**src/rtl/prog_loader_if.sv**
```systemverilog
// Host byte-stream channel into the program loader: valid/ready handshake
// carrying one byte per transfer.
interface prog_loader_if;
  logic       s_valid;
  logic [7:0] s_data;
  logic       s_ready;

  modport master (output s_valid, output s_data, input s_ready);
  modport slave  (input s_valid, input s_data, output s_ready);
endinterface

```
**src/rtl/prog_loader.sv**
```systemverilog
// Boot-time program loader: parses A5/LEN/data/checksum frames from the host,
// writes 32-bit words into instruction memory and runs the core until halt.
module prog_loader #(
  parameter int unsigned ADDR_W = 10
) (
  input  logic              clk,
  input  logic              rst_n,
  prog_loader_if.slave      host,
  output logic              imem_we,
  output logic [ADDR_W-1:0] imem_addr,
  output logic [31:0]       imem_wdata,
  output logic              cpu_en,
  input  logic              cpu_halt,
  output logic              busy,
  output logic              done,
  output logic              err
);

  localparam logic [7:0]  START = 8'hA5;
  localparam logic [31:0] CAP   = 32'd1 << ADDR_W;

  typedef enum logic [2:0] {
    S_IDLE,
    S_LEN_LO,
    S_LEN_HI,
    S_DATA,
    S_WRITE,
    S_CSUM,
    S_RUN,
    S_ERR
  } state_t;

  state_t          state;
  logic [15:0]     n_len;
  logic [ADDR_W:0] word_idx;
  logic [1:0]      byte_idx;
  logic [23:0]     asm_word;
  logic [7:0]      csum;

  logic [15:0]     len_next;
  logic            len_bad;
  logic            last_word;

  // Outputs decoded from the state register only, never from s_valid.
  assign host.s_ready = (state != S_WRITE) && (state != S_RUN);
  assign cpu_en       = (state == S_RUN);
  assign busy         = (state == S_LEN_LO) || (state == S_LEN_HI) ||
                        (state == S_DATA)   || (state == S_WRITE)  ||
                        (state == S_CSUM);

  assign len_next  = {host.s_data, n_len[7:0]};
  assign len_bad   = (len_next == 16'd0) || ({16'd0, len_next} > CAP);
  assign last_word = ({{(31 - ADDR_W){1'b0}}, word_idx} + 32'd1) == {16'd0, n_len};

  always_ff @(posedge clk or negedge rst_n) begin
    if (!rst_n) begin
      state      <= S_IDLE;
      n_len      <= '0;
      word_idx   <= '0;
      byte_idx   <= '0;
      asm_word   <= '0;
      csum       <= '0;
      imem_we    <= 1'b0;
      imem_addr  <= '0;
      imem_wdata <= '0;
      done       <= 1'b0;
      err        <= 1'b0;
    end else begin
      imem_we <= 1'b0;
      case (state)
        S_IDLE, S_ERR: begin
          if (host.s_valid && host.s_data == START) begin
            state    <= S_LEN_LO;
            done     <= 1'b0;
            err      <= 1'b0;
            csum     <= '0;
            word_idx <= '0;
            byte_idx <= '0;
          end
        end
        S_LEN_LO: begin
          if (host.s_valid) begin
            n_len[7:0] <= host.s_data;
            state      <= S_LEN_HI;
          end
        end
        S_LEN_HI: begin
          if (host.s_valid) begin
            n_len[15:8] <= host.s_data;
            if (len_bad) begin
              state <= S_ERR;
              err   <= 1'b1;
            end else begin
              state <= S_DATA;
            end
          end
        end
        S_DATA: begin
          if (host.s_valid) begin
            csum     <= csum ^ host.s_data;
            byte_idx <= byte_idx + 2'd1;
            case (byte_idx)
              2'd0: asm_word[7:0]   <= host.s_data;
              2'd1: asm_word[15:8]  <= host.s_data;
              2'd2: asm_word[23:16] <= host.s_data;
              default: begin
                // Top lane goes straight into the write data; no need to hold it.
                imem_we    <= 1'b1;
                imem_addr  <= word_idx[ADDR_W-1:0];
                imem_wdata <= {host.s_data, asm_word};
                state      <= S_WRITE;
              end
            endcase
          end
        end
        S_WRITE: begin
          word_idx <= word_idx + {{ADDR_W{1'b0}}, 1'b1};
          state    <= last_word ? S_CSUM : S_DATA;
        end
        S_CSUM: begin
          if (host.s_valid) begin
            if (host.s_data == csum) begin
              state <= S_RUN;
            end else begin
              state <= S_ERR;
              err   <= 1'b1;
            end
          end
        end
        S_RUN: begin
          if (cpu_halt) begin
            done  <= 1'b1;
            state <= S_IDLE;
          end
        end
        default: state <= S_IDLE;
      endcase
    end
  end

endmodule

```
**src/flat_wrapper.sv**
```systemverilog
// flat-port wrapper written by rule: the top's interface ports become plain ports
module prog_loader_flat 
#(
  parameter int unsigned ADDR_W = 10
)
  (clk, rst_n, imem_we, imem_addr, imem_wdata, cpu_en, cpu_halt, busy, done, err, host_s_valid, host_s_data, host_s_ready);
  prog_loader_if host_i ();
  input  logic clk;
  input  logic rst_n;
  output logic imem_we;
  output logic [ADDR_W-1:0] imem_addr;
  output logic [31:0] imem_wdata;
  output logic cpu_en;
  input  logic cpu_halt;
  output logic busy;
  output logic done;
  output logic err;
  input wire logic [$bits(host_i.s_valid)-1:0] host_s_valid;
  input wire logic [$bits(host_i.s_data)-1:0] host_s_data;
  output wire logic [$bits(host_i.s_ready)-1:0] host_s_ready;
  assign host_i.s_valid = host_s_valid;
  assign host_i.s_data = host_s_data;
  assign host_s_ready = host_i.s_ready;
  prog_loader #(.ADDR_W(ADDR_W)) u_core (.clk(clk), .rst_n(rst_n), .host(host_i), .imem_we(imem_we), .imem_addr(imem_addr), .imem_wdata(imem_wdata), .cpu_en(cpu_en), .cpu_halt(cpu_halt), .busy(busy), .done(done), .err(err));
endmodule
```
**config.mk**
```make
export PLATFORM = ihp-sg13g2
export DESIGN_NAME = prog_loader_flat
export DESIGN_NICKNAME = d
export VERILOG_FILES = /design/src/rtl/prog_loader_if.sv /design/src/rtl/prog_loader.sv /design/src/flat_wrapper.sv
export SDC_FILE = /design/constraint.sdc
export NUM_CORES = 1
export LEC_CHECK = 0
export ABC_AREA = 1
export BUFFER_PORTS_ARGS = -buffer_cell sg13g2_buf_2
export CAP_MARGIN = 20
export CORE_ASPECT_RATIO = 1.2
export CORE_MARGIN = 20
export CORE_UTILIZATION = 51
export DETAILED_ROUTE_END_ITERATION = 8
export GPL_TIMING_DRIVEN = 0
export PLACE_DENSITY = 0.74
export SYNTH_ARGS = -nofsm -noshare
export SYNTH_HDL_FRONTEND = slang
export SYNTH_SLANG_ARGS = --single-unit
```
**constraint.sdc**
```tcl
create_clock -name clk -period 2.1 [get_ports clk]
set_clock_uncertainty 0.15 [all_clocks]
set_input_delay 0.315 -clock clk [delete_from_list [all_inputs] [get_ports clk]]
set_output_delay 0.315 -clock clk [all_outputs]
set_load 0.01 [all_outputs]
```
### Word-level counts from Yosys, hierarchy flattened

Cells that the tools add are included.

* flip-flop bits (word level): 109
* latch bits: 0
* bits in writable memories: 0
* memory bits (read-only): 0
* input port bits: 12
* output and inout bits: 48
* word-level logic and storage cells: 100
* memories: 0

* add/sub/neg operators: 3
* multiply operators: 0
* div/mod/pow operators: 0
* magnitude comparators: 1
* equality and inequality tests: 23
* shift operators: 0
* multiplexer cells: 30
* bitwise logic cells: 2
* reductions and logical operators: 27

Operators with widths (count)
* 32-bit by 16-bit == test with 1-bit output: 1
* 3-bit 2-to-1 mux: 9
* 11-bit case mux with 2 select lines: 1
* 3-bit case mux with 7 select lines: 1
* 3-bit AND reduction: 6
* 16-bit by 11-bit > comparator with 1-bit output, second input constant: 1
* 16-bit logical NOT: 1
* 8-bit 2-to-1 mux: 2
* 8-bit case mux with 2 select lines: 1
* 11-bit by 1-bit adder with 12-bit output, second input constant: 1
* 3-bit == test, second input constant: 4
* 2-bit inequality test, second input constant: 6
* 11-bit by 1-bit adder with 11-bit output, second input constant: 1
* 11-bit 2-to-1 mux: 1
* 1-bit 2-to-1 mux: 10
* 8-bit == test: 1
* 8-bit == test, second input constant: 1
* 8-bit XOR: 1
* 7-bit AND reduction: 1
* 3-bit by 2-bit == test with 1-bit output, second input constant: 2
* 2-bit by 1-bit inequality test with 1-bit output, second input constant: 3
* 3-bit inequality test, second input constant: 2
* 2-bit AND reduction: 3
* 6-bit AND reduction: 1
* 17 further kinds: 25

### Longest topological paths before layout

Gate-level depths: netlist (run 1).

* depth after elaboration: 5
* depth in mapped cells: 16
* mapped depth without buffers: 15

### Least setup slack after synthesis (run 1)

No wires, ideal clock.

* kind: reg2reg
* start point: register u_core.word_idx[0]
* end point: register u_core.state[2]
* setup time: 121 ps
* arrival: 1198 ps
* data required time: 1829 ps
* path slack: 631 ps
* stages on the path, launching flop included: 14
* path buffers: 1
* clock period less this slack: 1469 ps
* cell sequence: dfrbpq_1 -> buf_16 -> nand2_2 -> nor3_2 -> nand3_1 -> nor2b_2 -> nand3_1 -> nand2_1 -> nand3_1 -> nand2_2 -> nand2_2 -> nor2_2 -> nand3_1 -> a21oi_2

* word-level cells in the longest chain between the ends: 4

Ends and longest elaborated chain
* start: declaration: line prog_loader.sv:35 `logic [ADDR_W:0] word_idx;`
* start signal: assignment: line prog_loader.sv:117 `word_idx <= word_idx + {{ADDR_W{1'b0}}, 1'b1};`
* 11-bit by 1-bit adder with 12-bit output: line prog_loader.sv:53 `assign last_word = ({{(31 - ADDR_W){1'b0}}, word_idx} + 32'd1) == {16'd0, n_len};`
* 32-bit by 16-bit == test with 1-bit output: line prog_loader.sv:53
* 3-bit 2-to-1 mux: line prog_loader.sv:118 `state <= last_word ? S_CSUM : S_DATA;`
* 3-bit case mux with 7 select lines: line prog_loader.sv:70 `case (state)`
* end signal: assignment: line prog_loader.sv:118
* end: declaration: line prog_loader.sv:33 `state_t state;`

No other way between the ends.
A chain may end at the register's enable or synchronous reset.

### Worst setup path after layout (run 1)

* start point: register u_core.state[2]
* end point: register u_core.word_idx[9]

* word-level cells in the longest chain between the ends: 4
* elaborated cells between the ends (all ways): 8
* those cells by class: 3 x eq/ne; 1 x mux; 4 x reduce/logical

Ends and longest elaborated chain (line)
* 3-bit == test or 3-bit logical NOT (tied branches): prog_loader.sv:70
* 2-bit OR reduction: prog_loader.sv:70
* 2-bit by 1-bit inequality test with 1-bit output (no source line) or 2-bit nonzero test (tied branches)
* 2-bit AND reduction (no source line)

Parallel ways exist; a longest one is shown, timed or not.

==> results by group, run 1 <==
STA
  • Setup violations, final: 0
  • Tightest Pin Transition: 0.286 ns
  • Max Freq: between 500 and 600 MHz
  • Max_slew headroom: 88.6%
  • Fin. Hold Viols: 0
  • Final Critical Period: approximately 1.8 ns
  • Crit share post-route: 85.5%
  • RSZ-0062 raised after global routing: false
  • WHS: 0.124 ns
  • Max-fanout violation count: 1
  • Setup TNS: 0 ns
  • Pins Over Slew Limit: 0

Floorplan
  • N_taps: 0
  • Total core area: 16800 um2
  • Starting density of the core: 52.9%
  • Num ports: 60
  • Die Width: roughly 160 um
  • Num rows: 37
  • Die area: 29600 um2
  • Die Y: 185 um

Clock network
  • CTS tree: done
  • Hold-fix buffers, CTS: 0
  • CTS HTree Levels: 4
  • Post_cts resized: 0
  • CTS Sinks: 109
  • Reg clk slew, reported paths: 0.03 ns
  • CTS Buf Count: 17
  • Root Buffer: buf_8
  • Clock latency on the worst-skew pair: ~0.3 ns
  • Max Buffers Root-to-Sink: 2
  • Post-CTS setup buffers: 0

Setup path
  • CP Max Fanout: 8
  • R2r startpoint: u_core.state[2]
  • Crit-path slowest cell: dfrbpq_1
  • Setup crit start: u_core.state[2]
  • Crit-path cells: nor2_1 > nand2_1 > inv_1 > nor2_1 > and3_1 > inv_1 > nor4_1 > nor2_1 > buf_2 > buf_1 > nand2_1 > o21ai_1
  • Worst R2R Setup Slack: 0.31 ns
  • Crit path capture: u_core.word_idx[9]
  • Reg-to-reg critical path endpoint: u_core.word_idx[9]
  • WP depth: 12
  • R2R depth: 12
  • WP data required: 2.11 ns
  • Largest delay share family, worst path: simple AND/OR/NAND/NOR gates
  • Buf/Inv on CP: 4
  • WS Path Type: register to register
  • CP peak stage delay: between 0.2 and 0.25 ns
  • Most used cell, CP: nor2_1
  • Crit start category: register
  • Critical Path AT: 1.81 ns
  • CP Capture Type: register

Layout
  • Share of cells above drive strength 1: 17.2%
  • Final nets: 620
  • Layout area overhead: 17.4%
  • ANT cells: 0

Synth
  • Post-synthesis simple-gate area fraction: 18.3%
  • Post-synthesis instance total: slightly below 500
  • Share of the yosys chip area belonging to registers: approximately 60%
  • Post-synthesis register bit count: 109
  • Synth cell types: 28
  • Synth Cell Area: 8870 um2
  • Multiplexer area fraction after synthesis: just under 5%
  • Synth Net Count: 509
  • Post-Syn Area per Cell: approximately 18 um2
  • Compound-Gate Fraction of Synth Area: 9.38%
  • Largest family of logic cells by synthesized area: simple AND/OR/NAND/NOR gates
  • Ys Warns: 1
  • XOR/XNOR share of the synthesized area: 2.29%

Detailed routing
  • Top layer in use: Metal4
  • Residual DRC: 0
  • WL Metal2: between 8000 and 9000 um
  • Detail Route Antenna Nets: 0
  • Drt initial violations: 185
  • Vias: 3774
  • Metal4 routed WL: between 700 and 800 um
  • Vias per cell: 6.20
  • Detailed-route wire length per cell: approximately 27 um
  • Final wirelength: 16300 um
  • Routed length on Metal3: a little over 7000 um
  • Pre-Repair DR Iteration Count: 4

Place
  • DPL Wire Length: 12400 um
  • Final Wtd Congestion: 0.509
  • IO buf count: 59

Pwr
  • Power per Cell Area: 768 nW/um2
  • Peak VDD IR: 0.00928 V
  • Pleak: 472 nW

Global route
  • Largest net degree at the start of global routing: 17
  • Final global-route overflow total: 0
  • Initial antenna violation count: 0
  • Vias in the first global route: 3907
  • GRT Overall Usage: 7.83%
  • First-pass GRT wire length: about 26000 um

Status
  • Status: finished, violations left
  • Failing checks: fanout limit

Worst hold path
  • WHS Path Cells: 3
  • Hold crit path type: input port to register

Job
  • Max-Cap Viols: 0
[cell families (layout without fill, tap and decap cells)]
kind of cell,after synthesis,after routing
buffers and inverters,62,174
flip-flops,109,109
multiplexers,24,24
AND/OR/NAND/NOR,198,198
AO/OA/AOI/OAI,90,90
XOR/XNOR,14,14
[metrics by stage]
step                      std cells  util [%]  worst slack (ns)  instance area, um2  power (W)
after floorplan                 497         -             0.631                8870    0.00559
after global placement          556      56.1             0.102                9410    0.00619
after detailed placement        589      57.5             0.225                9650    0.00631
after CTS                       609      62.1             0.307               10400    0.00804
after global routing            609      62.1            0.0713               10400    0.00842
final                           609      62.1             0.305               10400    0.00800
[state kept, by name (all words and copies together), names as in the netlist, 2 cells and up]
register	count
u_core.csum	8
u_core.asm_word	24
u_core.imem_wdata	32
u_core.word_idx	11
u_core.state	3
u_core.imem_addr	10
u_core.n_len	16
u_core.byte_idx	2
[placed cells by master (no fill, tap or decap), types with 17 or more instances in the layout]
cell | Yosys | layout
dfrbpq_1 | 109 | 109
nand2_1 | 98 | 98
buf_2 | 8 | 67
o21ai_1 | 64 | 64
inv_1 | 42 | 45
buf_1 | 9 | 42
nor2_1 | 40 | 40
mux2_1 | 24 | 24
a21oi_1 | 23 | 23
nand3_1 | 18 | 18
buf_16 | 1 | 17
[area by class of cell]
type | instances | area [um2]
multi-input cells | 326 | 3090
fillers | 823 | 6370
flip-flops and latches | 109 | 5340
clock inverters | 3 | 16.3
repair buffers | 92 | 775
inverters | 43 | 236
clock buffers | 17 | 749
plain buffers | 19 | 207
[metal layers]
layer   vias up  GRT usage, %
Metal5        -             0
Metal4        0         0.264
Metal3       99          11.8
Metal2     1732          20.4
Metal1     1943             -
[synth_stat cells (all sizes together)]
master / number / area share (%)
a21oi: 25 / 2.7
a221oi: 1 / 0.16
and2: 1 / 0.10
and3: 1 / 0.14
buf: 19 / 2.3
dfrbpq: 109 / 60
inv: 43 / 2.7
mux2: 24 / 4.9
nand2: 105 / 8.9
nand2b: 5 / 0.57
nand3: 18 / 1.8
nand4: 8 / 0.98
nor2: 43 / 3.6
nor2b: 3 / 0.43
nor3: 10 / 1.2
nor4: 4 / 0.49
o21ai: 64 / 6.5
xnor2: 10 / 1.6
xor2: 4 / 0.65
[tightest hold or removal path: stages]
cell and delay, ns:
buf_2 0.06, xnor2_1 0.10, o21ai_1 0.06
[worst min-delay path by stage]
stage | start | end | slack [ns]
4_1_cts | host_s_data[1] | u_core.csum[1] | 0.12
3_5_place_dp | u_core.n_len[12] | u_core.n_len[12] | 0.13
6_report | host_s_data[1] | u_core.csum[1] | 0.12
3_3_place_gp | u_core.n_len[13] | u_core.n_len[13] | 0.13
5_1_grt | host_s_data[1] | u_core.csum[1] | 0.09
2_1_floorplan | u_core.n_len[5] | u_core.n_len[5] | 0.12
[power breakdown]
group / switching (W) / internal [W]
Combinational: 0.00101 / 0.000825
Clock: 0.000570 / 0.00114
Sequential: 0.000361 / 0.00409
(Power assumes the default switching activity.)
==> inputs of run 2 (changes only) <==
--- a/config.mk
+++ b/config.mk
@@ -5,15 +5,14 @@
 export SDC_FILE = /design/constraint.sdc
 export NUM_CORES = 1
 export LEC_CHECK = 0
-export ABC_AREA = 1
-export BUFFER_PORTS_ARGS = -buffer_cell sg13g2_buf_2
 export CAP_MARGIN = 20
 export CORE_ASPECT_RATIO = 1.2
 export CORE_MARGIN = 20
 export CORE_UTILIZATION = 51
 export DETAILED_ROUTE_END_ITERATION = 8
+export DONT_BUFFER_PORTS = 1
 export GPL_TIMING_DRIVEN = 0
-export PLACE_DENSITY = 0.74
+export PLACE_DENSITY = 0.69
 export SYNTH_ARGS = -nofsm -noshare
 export SYNTH_HDL_FRONTEND = slang
 export SYNTH_SLANG_ARGS = --single-unit
==> run 2 against run 1 <==
  * The flow finishes with violations (hold timing, fanout limit)
  * Global-route usage fell by 0.55 points
  * Register-to-register slack about the same
  * Maximum frequency decreased by 0.40%
  * First-iteration DRC count grew 18%
  * Flip-flop and latch count unchanged
  * Critical path depth is 3 lower
==> results by group, run 2 <==
Synth
  • Top FF cell, synth: dfrbpq_1 (unchanged)
  • Share of the yosys chip area belonging to registers: 56.8% (was 60.2%)
  • Post-Syn Area per Cell: 20.9 um2 (was 17.9 um2)
  • Top cell type's share of synthesized area: 56.8% (was 60.2%)
  • Synth top area cells: dfrbpq_1, mux2_1, o21ai_1 (was dfrbpq_1, nand2_1, o21ai_1)
  • Synth cell types: 32 (was 28)
  • Ys Warns: 1 (unchanged)
  • Top cells by count, synth: dfrbpq_1, mux2_1, o21ai_1, nor2_1, nand2_1 (was dfrbpq_1, nand2_1, o21ai_1, inv_1, nor2_1)
  • Largest area contributor in the synthesized netlist: dfrbpq_1 (unchanged)
  • Synth Net Count: 462 (was 509)
  • Count leader, synth: dfrbpq_1 (unchanged)
  • Post-synthesis instance total: 450 (was 497)
  • Synth Cell Area: 9390 um2 (was 8870 um2)
  • Post-synthesis register bit count: 109 (unchanged)

Pwr
  • Sw power: 0.00167 W (was 0.00194 W)
  • Switch share: 21.9% (was 24.2%)
  • Pleak: 541 nW (was 472 nW)
  • Power per Cell Area: 740 nW/um2 (was 768 nW/um2)
  • Int Pwr: 0.00597 W (was 0.00606 W)
  • Reg power frac: 57.2% (was 55.6%)
  • Peak VDD IR: 0.00865 V (was 0.00928 V)
  • Combinational share of power: 20.4% (was 22.9%)
  • Clk network pwr share: 22.4% (was 21.4%)

Clock network
  • CTS Sinks: 109 (unchanged)
  • Reg clk slew, reported paths: 0.03 ns (about the same)
  • Hold-fix buffers, CTS: 0 (unchanged)
  • Post_cts resized: 0 (unchanged)
  • Root Buffer: buf_8 (unchanged)
  • CTS Buf Count: 17 (unchanged)
  • Max Buffers Root-to-Sink: 2 (unchanged)
  • Clock latency on the worst-skew pair: 0.29 ns (was 0.30 ns)
  • Post-CTS setup buffers: 0 (unchanged)
  • CTS HTree Levels: 4 (unchanged)
  • CTS tree: done (unchanged)

Global route
  • Initial antenna violation count: 0 (unchanged)
  • Final global-route overflow total: 0 (unchanged)
  • Vias in the first global route: 3430 (was 3907)
  • First-pass GRT wire length: 25000 um (was 26300 um)
  • Largest net degree at the start of global routing: 110 (was 17)
  • GRT Overall Usage: 7.28% (was 7.83%)

Setup path
  • Crit-path cells: inv_1 > nand2_1 > nor2_2 > buf_1 > nand3_1 > buf_2 > buf_4 > buf_1 > mux2_1 (was nor2_1 > nand2_1 > inv_1 > nor2_1 > and3_1 > inv_1 > nor4_1 > nor2_1 > buf_2 > buf_1 > nand2_1 > o21ai_1)
  • R2r startpoint: u_core.state[2] (unchanged)
  • Critical Path AT: 1.83 ns (was 1.81 ns)
  • Reg-to-reg critical path endpoint: u_core.imem_addr[7] (was u_core.word_idx[9])
  • WP data required: 2.12 ns (was 2.11 ns)
  • WS Path Type: register to register (unchanged)
  • Setup crit start: u_core.state[2] (unchanged)
  • CP Capture Type: register (unchanged)
  • Buf/Inv on CP: 5 (was 4)
  • Crit start category: register (unchanged)
  • CP Max Fanout: 8 (unchanged)
  • Crit-path slowest cell: dfrbpq_1 (unchanged)
  • Most used cell, CP: buf_1 (was nor2_1)
  • CP peak stage delay: 0.20 ns (was 0.23 ns)
  • Largest delay share family, worst path: buffers and inverters (was simple AND/OR/NAND/NOR gates)
  • R2R depth: 9 (was 12)
  • Worst R2R Setup Slack: 0.30 ns (was 0.31 ns)

STA
  • Pins Over Slew Limit: 0 (unchanged)
  • Max Freq: 555 MHz (was 557 MHz)
  • Fin. Hold Viols: 7 (was 0)
  • Tightest Pin Transition: 0.327 ns (was 0.286 ns)
  • Max-fanout violation count: 1 (unchanged)
  • WHS: -0.0236 ns (was 0.124 ns)
  • RSZ-0062 raised after global routing: false (unchanged)
  • Crit share post-route: 85.8% (was 85.5%)
  • Setup TNS: 0 ns (unchanged)
  • Setup violations, final: 0 (unchanged)
  • Max_slew headroom: 87.0% (was 88.6%)
  • Final Critical Period: 1.80 ns (was 1.79 ns)

Worst hold path
  • Hold crit path type: input port to asynchronous set/reset pin (was input port to register)

Place
  • Final Wtd Congestion: 0.476 (was 0.509)
  • Placed insts: 473 (was 589)
  • IO buf count: 0 (was 59)
  • Placed cell areas: 9560 um2 (was 9650 um2)
  • DPL Wire Length: 11800 um (was 12400 um)

Detailed routing
  • Detail Route Antenna Nets: 0 (unchanged)
  • Vias: 3314 (was 3774)
  • Drt initial violations: 218 (was 185)
  • Residual DRC: 0 (unchanged)
  • Final wirelength: 16200 um (was 16300 um)
  • Vias per cell: 6.72 (was 6.20)
  • Detailed-route wire length per cell: 32.8 um (was 26.7 um)
  • Pre-Repair DR Iteration Count: 4 (unchanged)

Layout
  • Most frequent cells in the layout: dfrbpq_1, mux2_1, buf_1, o21ai_1, nor2_1 (was dfrbpq_1, nand2_1, buf_2)
  • Fillers: 863 (was 823)
  • Fin area: 10300 um2 (was 10400 um2)
  • Share of cells above drive strength 1: 8.11% (was 17.2%)
  • Final nets: 504 (was 620)
  • Most common cell after layout, fill and taps aside: dfrbpq_1 (unchanged)
  • ANT cells: 0 (unchanged)
  • Largest reg by FF count: u_core.imem_wdata (unchanged)
  • Largest regs: u_core.imem_wdata (32), u_core.asm_word (24), u_core.n_len (16) (unchanged)
  • Layout area overhead: 9.93% (was 17.4%)
  • Max FFs per register: 32 (unchanged)
  • Final Instance Count excl. Fillers: 493 (was 609)

Floorplan
  • Total core area: 17700 um2 (was 16800 um2)
  • Num rows: 38 (was 37)
  • Starting density of the core: 53.0% (was 52.9%)
  • Die Width: 164 um (was 160 um)
  • N_taps: 0 (unchanged)
  • Die area: 30900 um2 (was 29600 um2)
  • Die Y: 189 um (was 185 um)
  • Num ports: 60 (unchanged)

Status
  • Failing checks: hold timing, fanout limit (was fanout limit)
  • Status: finished, violations left (unchanged)

Job
  • Max-Cap Viols: 0 (unchanged)
run 2: layer usage:
layer   GRT usage (%)  wire [um]  vias to the layer above
Metal1              -          -                     1721
Metal4              0        307                        0
Metal2           19.0       9070                     1536
Metal5              0          0                        -
Metal3           10.9       6810                       57
run 2: worst reg2reg max path, delay by kind of cell, from the launching register on:
family	cells	stage delay (ns)
buf+inv	5	0.78
simple gates	3	0.38
flops	1	0.20
mux	1	0.19
run 2: cell families (layout without fill, tap and decap cells):
| group | count (synthesis) | in the layout | synth area share (%) |
|---|---|---|---|
| and+or+nand+nor | 128 | 128 | 11.8 |
| DFF | 109 | 109 | 56.8 |
| muxes | 88 | 88 | 17.0 |
| AOI/OAI and AO/OA | 64 | 64 | 6.53 |
| buffers and inverters | 44 | 87 | 5.20 |
| xor gates and xnor gates | 17 | 17 | 2.63 |
run 2: how the worst max path moves through the flow:
stage	end	cells after the start
after global placement	u_core.err	7
after CTS	u_core.state[1]	9
after global routing	u_core.state[1]	9
after floorplan	u_core.state[1]	8
final	u_core.imem_addr[7]	9
after detailed placement	u_core.word_idx[7]	11
run 2: power by group through the flow:
| stage | Clock, W | Combinational (W) | Sequential, W |
|---|---|---|---|
| CTS | 0.00175 | 0.00156 | 0.00439 |
| finish | 0.00171 | 0.00156 | 0.00437 |
| detailed placement | 0 | 0.00156 | 0.00441 |
| global route | 0.00182 | 0.00172 | 0.00445 |
| floorplan | 0 | 0.00129 | 0.00427 |
| global placement | 0 | 0.00145 | 0.00439 |
run 2: cell type report:
| type | count | area, um2 | share of cell area, % |
|---|---|---|---|
| plain buffers | 38 | 455 | 4.41 |
| clock buffers | 17 | 749 | 7.26 |
| clock inverters | 3 | 16.3 | 0.158 |
| inverters | 6 | 32.7 | 0.316 |
| multi-input cells | 297 | 3570 | 34.5 |
| flip-flops and latches | 109 | 5340 | 51.7 |
| repair buffers | 23 | 167 | 1.62 |
run 2: per-stage QoR:
stage,power (W),worst slack (ns),util (%)
5_1_grt,0.00799,0.122,58.3
3_5_place_dp,0.00597,0.0429,54.0
4_1_cts,0.00770,0.256,58.3
6_report,0.00765,0.298,58.3
3_3_place_gp,0.00584,0.390,53.0
2_1_floorplan,0.00555,0.539,-
